**config.mk**
```make
export PLATFORM = asap7
export DESIGN_NAME = multicycle_controller
export DESIGN_NICKNAME = d
export VERILOG_FILES = /design/src/rtl/multicycle_controller.sv
export SDC_FILE = /design/constraint.sdc
export NUM_CORES = 1
export LEC_CHECK = 0
export ABC_CLOCK_PERIOD_IN_PS = 230
export CORE_ASPECT_RATIO = 1.1
export CORE_MARGIN = 1
export CORE_UTILIZATION = 40
export CORNER = TC
export DETAILED_ROUTE_END_ITERATION = 16
export DONT_BUFFER_PORTS = 1
export HOLD_SLACK_MARGIN = 15.0
export SYNTH_ARGS = -nofsm -noshare
export SYNTH_HDL_FRONTEND = slang
export SYNTH_SLANG_ARGS = --single-unit
```
**constraint.sdc**
```tcl
# times in ps, capacitances in fF
create_clock -name clk -period 230 [get_ports clk]
set_clock_uncertainty 20 [all_clocks]
set_input_delay 11.5 -clock clk [delete_from_list [all_inputs] [get_ports clk]]
set_output_delay 11.5 -clock clk [all_outputs]
set_load 1 [all_outputs]
```
**src/rtl/multicycle_controller.sv**
```systemverilog
// multicycle_controller: multicycle RISC-V control FSM with memory-wait timeout.
// Define MCC_PERF_CNT_EN to enable the cycle_o/retired_o performance counters.
module multicycle_controller #(
    parameter int MEM_TIMEOUT = 16
) (
    input  logic        clk,
    input  logic        rst,
    input  logic [6:0]  op_i,
    input  logic [2:0]  funct3_i,
    input  logic        funct7_i,
    input  logic        Zero_i,
    input  logic        mem_ready_i,
    output logic        PCWrite_o,
    output logic        IRWrite_o,
    output logic        RegWrite_o,
    output logic        MemWrite_o,
    output logic        MemRead_o,
    output logic        AdrSrc_o,
    output logic [1:0]  ResultSrc_o,
    output logic [1:0]  ALUSrcA_o,
    output logic [1:0]  ALUSrcB_o,
    output logic [2:0]  ALUControl_o,
    output logic [2:0]  ImmSrc_o,
    output logic [3:0]  state_o,
    output logic        err_o,
    output logic [31:0] cycle_o,
    output logic [31:0] retired_o
);
    typedef enum logic [3:0] {
        FETCH    = 4'd0,
        DECODE   = 4'd1,
        MEMADR   = 4'd2,
        MEMREAD  = 4'd3,
        MEMWB    = 4'd4,
        MEMWRITE = 4'd5,
        EXECR    = 4'd6,
        EXECI    = 4'd7,
        ALUWB    = 4'd8,
        BRANCH   = 4'd9,
        JAL      = 4'd10,
        ERROR    = 4'd11
    } state_t;

    localparam logic [6:0] OP_LOAD  = 7'b0000011;
    localparam logic [6:0] OP_STORE = 7'b0100011;
    localparam logic [6:0] OP_R     = 7'b0110011;
    localparam logic [6:0] OP_I     = 7'b0010011;
    localparam logic [6:0] OP_B     = 7'b1100011;
    localparam logic [6:0] OP_JAL   = 7'b1101111;

    localparam int CW = (MEM_TIMEOUT > 1) ? $clog2(MEM_TIMEOUT) : 1;
    localparam logic [CW-1:0] LAST_WAIT = CW'((MEM_TIMEOUT > 0) ? MEM_TIMEOUT - 1 : 0);

    state_t        state, state_d;
    logic [CW-1:0] wait_cnt, wait_cnt_d;
    logic          mem_state, timeout;
    logic [2:0]    alu_f;

    always_ff @(posedge clk or posedge rst) begin
        if (rst) begin
            state    <= FETCH;
            wait_cnt <= '0;
        end else begin
            state    <= state_d;
            wait_cnt <= wait_cnt_d;
        end
    end

    // The cycle that would be the MEM_TIMEOUT-th consecutive wait diverts to ERROR
    assign mem_state  = (state == FETCH) || (state == MEMREAD) || (state == MEMWRITE);
    assign timeout    = (MEM_TIMEOUT != 0) && mem_state && !mem_ready_i && (wait_cnt == LAST_WAIT);
    assign wait_cnt_d = (mem_state && !mem_ready_i && !timeout) ? wait_cnt + 1'b1 : '0;

    always_comb begin
        unique case (funct3_i)
            3'b000:  alu_f = (state == EXECR && funct7_i) ? 3'b001 : 3'b000;
            3'b010:  alu_f = 3'b010;
            3'b110:  alu_f = 3'b011;
            3'b111:  alu_f = 3'b111;
            default: alu_f = 3'b000;
        endcase
    end

    always_comb begin
        state_d      = state;
        PCWrite_o    = 1'b0;
        IRWrite_o    = 1'b0;
        RegWrite_o   = 1'b0;
        MemWrite_o   = 1'b0;
        MemRead_o    = 1'b0;
        AdrSrc_o     = 1'b0;
        ResultSrc_o  = 2'b00;
        ALUSrcA_o    = 2'b00;
        ALUSrcB_o    = 2'b00;
        ALUControl_o = 3'b000;
        ImmSrc_o     = 3'b000;
        err_o        = 1'b0;
        case (state)
            FETCH: begin
                MemRead_o   = 1'b1;
                ALUSrcB_o   = 2'b10;
                ResultSrc_o = 2'b10;
                IRWrite_o   = mem_ready_i;
                PCWrite_o   = mem_ready_i;
                if (timeout) state_d = ERROR;
                else if (mem_ready_i) state_d = DECODE;
            end
            DECODE: begin
                ALUSrcA_o = 2'b01;
                ALUSrcB_o = 2'b01;
                case (op_i)
                    OP_LOAD:  state_d = MEMADR;
                    OP_STORE: begin state_d = MEMADR; ImmSrc_o = 3'b010; end
                    OP_R:     state_d = EXECR;
                    OP_I:     state_d = EXECI;
                    OP_B:     begin state_d = BRANCH; ImmSrc_o = 3'b001; end
                    OP_JAL:   begin state_d = JAL; ImmSrc_o = 3'b100; end
                    default:  state_d = ERROR;
                endcase
            end
            MEMADR: begin
                ALUSrcA_o = 2'b10;
                ALUSrcB_o = 2'b01;
                state_d   = (op_i == OP_STORE) ? MEMWRITE : MEMREAD;
            end
            MEMREAD: begin
                AdrSrc_o  = 1'b1;
                MemRead_o = 1'b1;
                if (timeout) state_d = ERROR;
                else if (mem_ready_i) state_d = MEMWB;
            end
            MEMWB: begin
                ResultSrc_o = 2'b01;
                RegWrite_o  = 1'b1;
                state_d     = FETCH;
            end
            MEMWRITE: begin
                AdrSrc_o   = 1'b1;
                MemWrite_o = 1'b1;
                if (timeout) state_d = ERROR;
                else if (mem_ready_i) state_d = FETCH;
            end
            EXECR: begin
                ALUSrcA_o    = 2'b10;
                ALUControl_o = alu_f;
                state_d      = ALUWB;
            end
            EXECI: begin
                ALUSrcA_o    = 2'b10;
                ALUSrcB_o    = 2'b01;
                ALUControl_o = alu_f;
                state_d      = ALUWB;
            end
            ALUWB: begin
                RegWrite_o = 1'b1;
                state_d    = FETCH;
            end
            BRANCH: begin
                ALUSrcA_o    = 2'b10;
                ALUControl_o = 3'b001;
                PCWrite_o    = (funct3_i == 3'b000) ? Zero_i :
                               (funct3_i == 3'b001) ? ~Zero_i : 1'b0;
                state_d      = FETCH;
            end
            JAL: begin
                ALUSrcA_o = 2'b01;
                ALUSrcB_o = 2'b10;
                PCWrite_o = 1'b1;
                state_d   = ALUWB;
            end
            default: begin
                err_o   = 1'b1;
                state_d = ERROR;
            end
        endcase
    end

    assign state_o = state;

`ifdef MCC_PERF_CNT_EN
    logic [31:0] cycle_q, retired_q;
    logic        retire;

    assign retire = (state_d == FETCH) &&
                    ((state == MEMWB) || (state == MEMWRITE) ||
                     (state == ALUWB) || (state == BRANCH));

    always_ff @(posedge clk or posedge rst) begin
        if (rst) begin
            cycle_q   <= '0;
            retired_q <= '0;
        end else begin
            cycle_q <= cycle_q + 32'd1;
            if (retire) retired_q <= retired_q + 32'd1;
        end
    end

    assign cycle_o   = cycle_q;
    assign retired_o = retired_q;
`else
    assign cycle_o   = '0;
    assign retired_o = '0;
`endif

endmodule

```
* Yosys cells after proc, flatten, opt, wreduce, memory -nomap -nowiden
Cells that the tools add are included.
** Word-level totals
- Flip-flop bits (word level) :: 8
- Output and inout bits :: 87
** Cells by class
- Add/sub/neg operators :: 1
- Equal/unequal tests :: 24
- Mux-type cells :: 27
- Bitwise operators :: 1
- Reduce and logical (&&, ||, !) cells :: 23
** Operators by type and width (number)
- 2-to-1 mux 4 bit :: 7
- case mux 4 bit (7 select lines) :: 1
- case mux 4 bit (5 select lines) :: 1
- equality test 4 x 3 -> 1 bit (second input constant) :: 4
- equality test 4 bit (second input constant) :: 4
- equality test 7 x 6 -> 1 bit (second input constant) :: 2
- equality test 7 bit (second input constant) :: 2
- OR reduction 2 bit :: 7
- case mux 2 bit (2 select lines) :: 3
- case mux 3 bit (4 select lines) :: 1
- OR reduction 11 bit :: 1
- 2-to-1 mux 1 bit :: 9
- inequality test 3 bit (second input constant) :: 3
- case mux 3 bit (3 select lines) :: 1
- OR reduction 3 bit :: 3
- equality test 4 x 2 -> 1 bit (second input constant) :: 2
- equality test 7 x 2 -> 1 bit (second input constant) :: 1
- equality test 7 x 5 -> 1 bit (second input constant) :: 1
- equality test 3 bit (second input constant) :: 2
- 2-to-1 mux 3 bit :: 2
- case mux 3 bit (2 select lines) :: 1
- adder 4 x 1 -> 4 bit (second input constant) :: 1
- equality test 4 x 1 -> 1 bit (second input constant) :: 1
- logical AND 1 bit :: 4
- 10 further kinds :: 12

* Longest topological paths before layout
Gate-level depths: netlist of run 1.
- Depth after elaboration :: 8
- Depth in mapped cells :: 6

* Worst setup path before layout of run 1
OpenSTA, ideal clock, no wires.
- Path type :: reg-to-reg
- From :: register state[2], in the netlist state_o[2]
- To :: register state[0], in the netlist state_o[0]
- Library setup time :: 18.8 ps
- Arrival time :: 207.9 ps
- Setup slack :: -16.8 ps
- Stages on the path, launching flop included :: 6
- Buffers on the path :: 1
- Period minus slack after synthesis :: 246.8 ps
- Path through :: DFFASRHQNx1 -> BUFx6f -> AND5x1 -> AO21x2 -> AO21x1 -> OA22x2
** On the way
- Longest elaborated chain between the ends :: 7
** Ends and longest elaborated chain
- start: declaration :: line 54 : state_t state, state_d;
- start signal: assignment :: line 64 : state <= state_d;
- equality test 4 x 2 -> 1 bit or logical NOT 4 bit (tied branches) :: line 70, 98
- logical OR 1 bit (2 in series) :: line 70 : assign mem_state = (state == FETCH) || (state == MEMREAD) || (state == MEMWRITE);
- logical AND 1 bit (2 in series) :: line 71 : assign timeout = (MEM_TIMEOUT != 0) && mem_state && !mem_ready_i && (wait_cnt == LAST_WAIT);
- 2-to-1 mux 4 bit (tied with other cells) :: line 105 : if (timeout) state_d = ERROR;
- case mux 4 bit (7 select lines) or AND reduction 3 bit (tied branches)
Parallel ways exist; a longest one is shown, timed or not.
A chain may end at the register's enable or synchronous reset.

* Worst setup path after layout of run 1
- From :: register state[3], in the netlist state_o[3]
- To :: output PCWrite_o
** On the way
- Longest elaborated chain between the ends :: 2
** Ends and longest elaborated chain
- equality test 4 bit or logical NOT 4 bit (tied branches) :: line 98 : case (state)
- case mux 1 bit (3 select lines) * :: line 98
- end: declaration :: line 13 : output logic PCWrite_o,
Every way passes the cells marked *; elsewhere a longest branch is shown, timed or not.

==> impl_metrics.yaml, run 1 <==
final_layout:
  utilization_pct: 59.3
  num_antenna_cells: 0
  nNetsFinal: 251
  area_growth_pct: 40.4
  drive_gt1_share_pct: 46.6
detailed_routing:
  num_vias: 1486
  route.m4.wl_um: 56
  vias_per_cell: 5.27
  ant_nets: 0
  wl_um: 425
  drc: 0
  route.layer.m2.wl_um: 125
  wire_per_inst_um: 1.51
  m3_length_um: 192
  dr.pass1.iters: 3
  first_iter_violations: 16
place:
  gp_congestion: 0.534
  pre_cts_ws_ps: -12.7
  io_buffers: 0
  dp_hpwl_um: 356
critical_path:
  r2r_end: "state_o[0]$_DFFE_PP0P_"
  r2r-start: "state_o[1]$_DFFE_PP0P_"
  endpoint_kind: "output port"
  critPathMaxFanout: 5
  crit_arrival_ps: 227
  reg2reg_depth: 7
  rrSetupSlack_ps: -20
  crit_required_ps: 199
  crit_path_end: "PCWrite_o"
  crit_type: "reg -> out"
  critPathLaunchType: "flop"
  startpoint: "state_o[3]$_DFFE_PP0P_"
power:
  clock_power_share_pct: 4.7
  p_switching_w: 0.000218
  power_frac_comb_pct: 84.2
  power_density_nw_per_um2: 24600
  power.internal_w: 0.000359
  ir_drop_v: 0.00532
  seqPwrFrac_pct: 11.1
  p_leak_nw: 20.4
  netSwitchingFraction_pct: 37.8
timing:
  fin_ws_ps: -28.3
  relSlewSlack_pct: 82.5
  period_share_pct: 112
  worstMarginPinSlew_ps: 56.0
  final_hold_viol_count: 0
  drv_slew: 0
  fmax_mhz: 3870
  hold_ws_ps: 15.6
  finalSetupViolations: 27
  period_minus_slack_ps: 258
  rsz0062_at_grt: "true"
clock_tree:
  cts_root_buf: "BUFx2"
  ctsLongestPathBuffers: 2
  clock_latency_ps: 37
  cts.sink_count: 8
  cts.clk_slew.worst_paths_ps: 16
  cts-htree-levels: 1
  tritoncts: "done"
  cts_made_buffers: 3
floorplan:
  core_um2: 39.5
  die_w_um: 8.16
  die-area_um2: 71.6
  io_pins: 102
  start_util_pct: 42.2
  die_h_um: 8.78
  fp-row-count: 24
global_route:
  grt_pass1_vias: 1533
  grt_start_max_net_pins: 9
  use_m3_pct: 14.1
  use_m2_pct: 12.3
  grt.overflow.total: 0
  busiest_layer: "M3"
  track_usage_pct: 7.10
  grt_pass1_wl_um: 657
  m4_usage_pct: 3.70
synth:
  synth_seq_area_share_pct: 18.2
  ys.flop_type: "DFFASRHQNx1"
  async_flop_share_pct: 100
  synth.area.top_cells: "BUFx2 28%, DFFASRHQNx1 18%, AND3x1 7.3%"
  yosysMostFrequentCell: "BUFx2"
  syn_area_per_cell_um2: 0.102
  yosys.area.top_type: "BUFx2"
  synth_commonest_cells: "65 x BUFx2, 14 x AND3x1, 9 x AND2x2"
  ys_seq_elements: 8
  yosysTopAreaCellShare_pct: 28.4
  postSynthCellCount: 164
  ys_types: 36
  yosysWarningCount: 1
  synthesis.area_um2: 16.7
run_status:
  violations: "setup timing"
  outcome: "complete, but fails checks"
hold_path:
  min_path_type: "in -> reg"
run:
  timing.max_cap.violations: 0
-- timing repair --
item,CTS,global route
hold buffers,18,0
setup buffers,12,1
pin swaps,16,12
endpoints found under the hold margin,11,0
endpoints found under the setup margin,24,27
gates resized for setup,21,9
-- power groups by stage --
| stage | sequential, W | clock [W] | combinational [W] |
|---|---|---|---|
| after global placement | 0.0000676 | 0 | 0.000363 |
| after floorplan | 0.0000719 | 0 | 0.000260 |
| final | 0.0000641 | 0.0000268 | 0.000486 |
| after detailed placement | 0.0000681 | 0 | 0.000367 |
| after global routing | 0.0000651 | 0.0000282 | 0.000505 |
| after CTS | 0.0000643 | 0.0000269 | 0.000462 |
-- per-layer routing --
layer  vias to the layer above  part of all wire (%)
M1                         555                     -
M3                         150                    45
M4                          63                    13
M5                           0                    12
M2                         718                    29
M6                           0                     0
M7                           -                     0
-- registers in the layout, indices dropped and copies added, names as in the netlist --
| name | flops |
|---|---|
| state_o | 4 |
| wait_cnt | 4 |
-- layout make-up --
class | instances | area, um^2
multi-input combinational | 76 | 8.78
inverter | 10 | 0.554
fill | 222 | 16.1
sequential | 8 | 3.03
clock buffer | 3 | 0.219
tap | 48 | 1.40
tie | 72 | 3.15
timing repair buffer | 65 | 6.30
-- layout by cell type (no fill, tap or decap), types with 2 or more instances in the layout --
master / Yosys / layout
BUFx6f: 3 / 15
NOR2x1: 4 / 3
AND3x1: 14 / 10
BUFx2: 65 / 21
AO21x1: 7 / 7
AND4x1: 2 / 2
INVx2: 1 / 2
AND2x2: 9 / 5
OA22x2: 2 / 2
OR2x2: 2 / 2
AND5x1: 2 / 2
INVx1: 8 / 6
AND3x4: 0 / 5
TIEHIx1: 1 / 8
OR3x1: 3 / 3
INVx4: 1 / 2
OAI21x1: 2 / 2
OA211x2: 3 / 3
NAND2x1: 4 / 4
BUFx3: 0 / 32
OA21x2: 5 / 5
AND2x4: 1 / 5
TIELOx1: 1 / 64
DFFASRHQNx1: 8 / 8
XOR2x2: 2 / 2
-- stage by stage --
step	TNS (ps)	power (W)	area (um^2)	std cells
finish	-471	0.000577	23.4	282
global route	-631	0.000599	23.4	282
CTS	-474	0.000553	22.7	281
detailed placement	-54.4	0.000435	19.2	248
global placement	-34.4	0.000431	19.2	248
floorplan	-55.9	0.000332	19.9	234
-- cell families after synthesis --
logic type             share of synthesized area, %
AND/OR/NAND/NOR                                26.7
XOR/XNOR                                       2.97
AO/OA/AOI/OAI                                  17.6
other                                         0.524
buffers and inverters                          34.0
flip-flops                                     18.2
-- critical path, cell delays in order (launching register included) --
cell         delay [ps]
DFFASRHQNx1          61
BUFx3                30
BUFx6f               21
AND2x4               19
AO21x1               19
AO33x2               39
-- worst min path at each step --
stage                     start                endpoint  cells past startpoint
floorplan                   rst  state_o[0]$_DFFE_PP0P_                      1
global placement            rst   wait_cnt[2]$_DFF_PP0_                      1
detailed placement          rst   wait_cnt[2]$_DFF_PP0_                      1
CTS                 mem_ready_i  state_o[1]$_DFFE_PP0P_                      4
global route        mem_ready_i  state_o[1]$_DFFE_PP0P_                      4
finish              mem_ready_i  state_o[1]$_DFFE_PP0P_                      4
No activity file was read; power rests on OpenSTA's default activity.
==> run 2: changes to the inputs <==
--- a/config.mk
+++ b/config.mk
@@ -13,6 +13,8 @@
 export DETAILED_ROUTE_END_ITERATION = 16
 export DONT_BUFFER_PORTS = 1
 export HOLD_SLACK_MARGIN = 15.0
+export PLACE_DENSITY = 0.69
+export SLEW_MARGIN = 25
 export SYNTH_ARGS = -nofsm -noshare
 export SYNTH_HDL_FRONTEND = slang
 export SYNTH_SLANG_ARGS = --single-unit
==> impl_metrics.yaml, run 2 (synthesis results as in run 1) <==
run_status:
  outcome: "complete, but fails checks"
  violations: "setup timing"
clock_tree:
  clock_latency_ps: 37
  cts.clk_slew.worst_paths_ps: 15
  cts_root_buf: "BUFx2"
  tritoncts: "done"
  cts.sink_count: 8
  cts-htree-levels: 1
  cts_made_buffers: 3
  ctsLongestPathBuffers: 2
critical_path:
  crit_arrival_ps: 231
  endpoint_kind: "output port"
  critPathLaunchType: "flop"
  r2r-start: "state_o[2]$_DFFE_PP0P_"
  critPathTopFamily: "flip-flops"
  crit_path_top_delay_cell: "DFFASRHQNx1"
  crit_required_ps: 199
  crit_type: "reg -> out"
  rrSetupSlack_ps: -25
  path_buf_inv: 2
  reg2reg_depth: 7
  r2r_end: "state_o[0]$_DFFE_PP0P_"
  max_stage_delay_ps: 67
  critPathMaxFanout: 3
  crit_chain: "BUFx3, BUFx6f, AND2x4, AO21x1, AO33x2"
floorplan:
  die_w_um: 8.16
  io_pins: 102
  die_h_um: 8.78
  fp-row-count: 24
  die-area_um2: 71.6
  start_util_pct: 42.2
  core_um2: 39.5
timing:
  fmax_mhz: 3820
  fin_ws_ps: -32.0
  period_share_pct: 114
  relSlewSlack_pct: 82.2
  final_hold_viol_count: 0
  tns_ps: -506
  drv_slew: 0
  finalSetupViolations: 26
  period_minus_slack_ps: 262
  rsz0062_at_grt: "true"
  worstMarginPinSlew_ps: 56.9
power:
  ir_drop_v: 0.00455
  p_leak_nw: 20.5
  power_density_nw_per_um2: 24500
final_layout:
  utilization_pct: 59.9
  fill_cells: 243
  layout_commonest_cell: "TIELOx1"
  area_growth_pct: 41.9
  drive_gt1_share_pct: 47.7
  num_antenna_cells: 0
  nNetsFinal: 252
  final_cell_mix: "64 x TIELOx1, 33 x BUFx3, 22 x BUFx2"
detailed_routing:
  first_iter_violations: 18
  wire_per_inst_um: 1.47
  vias_per_cell: 5.15
  ant_nets: 0
  dr.pass1.iters: 4
  drc: 0
  wl_um: 416
  num_vias: 1458
global_route:
  grt_start_max_net_pins: 9
  grt.overflow.total: 0
  grt_pass1_vias: 1515
  grt_pass1_wl_um: 624
  track_usage_pct: 6.72
hold_path:
  hold_start: "mem_ready_i"
  min_path_type: "in -> reg"
  holdPathEnd: "state_o[2]$_DFFE_PP0P_"
  hold_depth: 5
place:
  dp_hpwl_um: 322
  io_buffers: 0
  gp_congestion: 0.522
run:
  timing.max_cap.violations: 0
## run 2: changes by cell type in the layout (fill, tap and decap cells not counted), sizes merged
| cell | change |
|---|---|
| BUF | +1 |
## run 2: cell type report
class	count	area, um^2	area share (%)
tie	72	3.15	13.3
tap	48	1.40	5.91
sequential	8	3.03	12.8
clock buffer	3	0.219	0.923
timing repair buffer	66	6.31	26.6
inverter	10	0.554	2.34
multi-input combinational	76	9.03	38.1
## run 2: routing by layer
metal  GRT usage, %  routed length, um  vias up
M1                -                  -      557
M2             10.8                119      704
M3             13.9                192      149
M4             4.74                 69       48
M5             3.50                 35        0
M6                0                  0        0
M7                0                  0        -
## run 2: worst min-delay path, cell delays in order
cell	delay [ps]
INVx1	5
AND3x1	15
AO21x2	27
NAND2x2	16
OAI21x1	10
## run 2: worst max path at each step
stage                                       from                      to  slack [ps]  depth (start not counted)
final                     state_o[3]$_DFFE_PP0P_               PCWrite_o         -32                          5
after global routing      state_o[3]$_DFFE_PP0P_               PCWrite_o         -38                          5
after CTS                 state_o[1]$_DFFE_PP0P_               PCWrite_o         -31                          5
after detailed placement  state_o[1]$_DFFE_PP0P_  state_o[1]$_DFFE_PP0P_         -11                          5
after global placement    state_o[2]$_DFFE_PP0P_  state_o[0]$_DFFE_PP0P_         -11                          6
after floorplan           state_o[2]$_DFFE_PP0P_  state_o[0]$_DFFE_PP0P_         -17                          5
## run 2: timing repair
action,CTS,global route
hold buffers,19,0
cloned,0,0
setup buffers,15,0
resized for setup,24,9
endpoints found under the hold margin,11,0
pin swaps,16,5
endpoints found under the setup margin,26,27
## run 2: report_power, final
| part | internal, W | switching (W) | total [W] | leakage, nW |
|---|---|---|---|---|
| sequential | 0.0000527 | 0.0000121 | 0.0000649 | 1.24 |
| clock | 0.0000133 | 0.0000130 | 0.0000263 | 0.205 |
| combinational | 0.000294 | 0.000196 | 0.000490 | 19.0 |
| total | 0.000360 | 0.000221 | 0.000581 | 20.5 |
## run 2: through the flow
step           total power [W]  instance area [um^2]  instances  worst slack [ps]  hold WS (ps)
2_1_floorplan         0.000332                  19.9        234             -16.8         -12.9
3_3_place_gp          0.000428                  19.1        246             -11.1         -8.30
3_5_place_dp          0.000429                  19.1        246             -11.1         -7.91
4_1_cts               0.000565                  23.2        283             -30.7          15.9
5_1_grt               0.000603                  23.7        283             -38.3          15.0
6_report              0.000581                  23.7        283             -32.0          15.1
==> run 3: changes to the inputs <==
--- a/config.mk
+++ b/config.mk
@@ -6,14 +6,14 @@
 export NUM_CORES = 1
 export LEC_CHECK = 0
 export ABC_CLOCK_PERIOD_IN_PS = 230
+export BUFFER_PORTS_ARGS = -buffer_cell BUFx2_ASAP7_75t_R
 export CORE_ASPECT_RATIO = 1.1
 export CORE_MARGIN = 1
-export CORE_UTILIZATION = 40
+export CORE_UTILIZATION = 38
 export CORNER = TC
 export DETAILED_ROUTE_END_ITERATION = 16
-export DONT_BUFFER_PORTS = 1
 export HOLD_SLACK_MARGIN = 15.0
-export PLACE_DENSITY = 0.69
+export PLACE_DENSITY = 0.89
 export SLEW_MARGIN = 25
 export SYNTH_ARGS = -nofsm -noshare
 export SYNTH_HDL_FRONTEND = slang
==> impl_metrics.yaml, run 3 (synthesis results as in run 1) <==
critical_path:
  crit_type: "reg -> out"
  critPathMaxFanout: 4
  crit_path_top_delay_cell: "DFFASRHQNx1"
  worst_path_most_repeated_cell: "BUFx3"
  crit_arrival_ps: 245
  crit_required_ps: 199
  crit_chain: "BUFx3, AND2x4, AND3x4, AO33x2, BUFx3"
  max_stage_delay_ps: 70
  endpoint_kind: "output port"
  critPathLaunchType: "flop"
power:
  ir_drop_v: 0.00567
  power_density_nw_per_um2: 24400
  clock_power_share_pct: 4.3
  seqPwrFrac_pct: 10.5
  power_frac_comb_pct: 85.2
  p_leak_nw: 23.0
  power.internal_w: 0.000382
  p_switching_w: 0.000238
  netSwitchingFraction_pct: 38.3
detailed_routing:
  wire_per_inst_um: 1.45
  m3_length_um: 195
  num_vias: 1547
  route.layer.m2.wl_um: 127
  wl_um: 438
  drc: 0
  route.m4.wl_um: 76
  ant_nets: 0
  first_iter_violations: 6
  dr.pass1.iters: 2
  vias_per_cell: 5.11
timing:
  tns_ps: -804
  finalSetupViolations: 27
  fmax_mhz: 3620
  worstMarginPinSlew_ps: 59.6
  final_hold_viol_count: 0
  fin_ws_ps: -46.2
  period_share_pct: 120
  rsz0062_at_grt: "true"
  relSlewSlack_pct: 81.4
  period_minus_slack_ps: 276
  drv_slew: 0
clock_tree:
  cts.sink_count: 8
  ctsLongestPathBuffers: 2
  tritoncts: "done"
  cts_root_buf: "BUFx2"
  cts.clk_slew.worst_paths_ps: 16
  cts_made_buffers: 3
  clock_latency_ps: 37
  cts-htree-levels: 1
final_layout:
  layout_commonest_cell: "TIELOx1"
  utilization_pct: 60.2
  area_growth_pct: 52.5
  num_antenna_cells: 0
  drive_gt1_share_pct: 51.8
  nNetsFinal: 270
  final_cell_mix: "64 x TIELOx1, 43 x BUFx3, 31 x BUFx2"
global_route:
  grt_pass1_wl_um: 658
  grt_start_max_net_pins: 9
  grt.overflow.total: 0
  grt_pass1_vias: 1646
  track_usage_pct: 6.73
run:
  timing.max_cap.violations: 0
floorplan:
  fp-row-count: 25
  die_h_um: 8.95
  die-area_um2: 74.5
  io_pins: 102
  die_w_um: 8.32
  start_util_pct: 39.5
  core_um2: 42.3
place:
  gp_congestion: 0.503
  io_buffers: 37
  dp_hpwl_um: 329
run_status:
  outcome: "complete, but fails checks"
  violations: "setup timing"
hold_path:
  min_path_type: "in -> reg"
[run 3: cell count changes in the layout (fill, tap and decap cells not counted), sizes merged]
cell / before / now
BUF: 69 / 87
[run 3: per-stage QoR]
step           worst slack, ps  std cells  area [um^2]  hold WS, ps  total power [W]
2_1_floorplan            -16.8        234         19.9        -12.9         0.000332
3_3_place_gp             -14.2        279         21.2         8.25         0.000452
3_5_place_dp             -14.6        279         21.2         7.77         0.000454
4_1_cts                  -43.8        302         24.7         15.2         0.000583
5_1_grt                  -53.0        303         25.5         15.1         0.000642
6_report                 -46.2        303         25.5         15.1         0.000620
[run 3: worst max-delay path: cells and delay by family (launching register included)]
kind	cells	cell delay (ps)
DFF	1	70
buffers and inverters	2	50
and+or+nand+nor	2	45
AOI/OAI and AO/OA	1	42
[run 3: path summary, 6_finish.rpt]
check	slack, ps	startpoint	depth (start not counted)	endpoint
max	-46	state_o[2]$_DFFE_PP0P_	5	PCWrite_o
min	15	op_i[4]	5	state_o[2]$_DFFE_PP0P_
max reg2reg	-33	state_o[0]$_DFFE_PP0P_	6	state_o[3]$_DFFE_PP0P_
min reg2reg	50	wait_cnt[3]$_DFF_PP0_	2	wait_cnt[3]$_DFF_PP0_
max in group asynchronous	148	rst	6	wait_cnt[3]$_DFF_PP0_
min in group asynchronous	25	rst	6	state_o[3]$_DFFE_PP0P_
[run 3: cell type report]
| type | count | area, um^2 |
|---|---|---|
| fill | 224 | 16.8 |
| multi-input combinational | 76 | 9.24 |
| timing repair buffer | 84 | 7.79 |
| tie | 72 | 3.15 |
| sequential | 8 | 3.03 |
| tap | 50 | 1.46 |
| inverter | 10 | 0.569 |
| clock buffer | 3 | 0.219 |
[run 3: power groups by stage]
stage               Clock [W]  Sequential, W  Combinational (W)
CTS                 0.0000263      0.0000646           0.000492
finish              0.0000265      0.0000653           0.000528
global route        0.0000289      0.0000663           0.000546
global placement            0      0.0000680           0.000384
floorplan                   0      0.0000719           0.000260
detailed placement          0      0.0000684           0.000386
[run 3: metal layers]
layer / GRT usage (%) / share of wire, %
M5: 3.45 / 8.7
M2: 11.5 / 29
M4: 4.81 / 17
M6: 0 / 0
M3: 13.4 / 45
M7: 0 / 0
[run 3: repair_timing]
item / in CTS / in global routing
gates cloned: 1 / 0
endpoints found under the hold margin: 9 / 0
resized for setup: 39 / 15
setup endpoints to repair: 26 / 27
pin swaps: 20 / 17
setup buffers: 11 / 1
hold buffers: 8 / 0
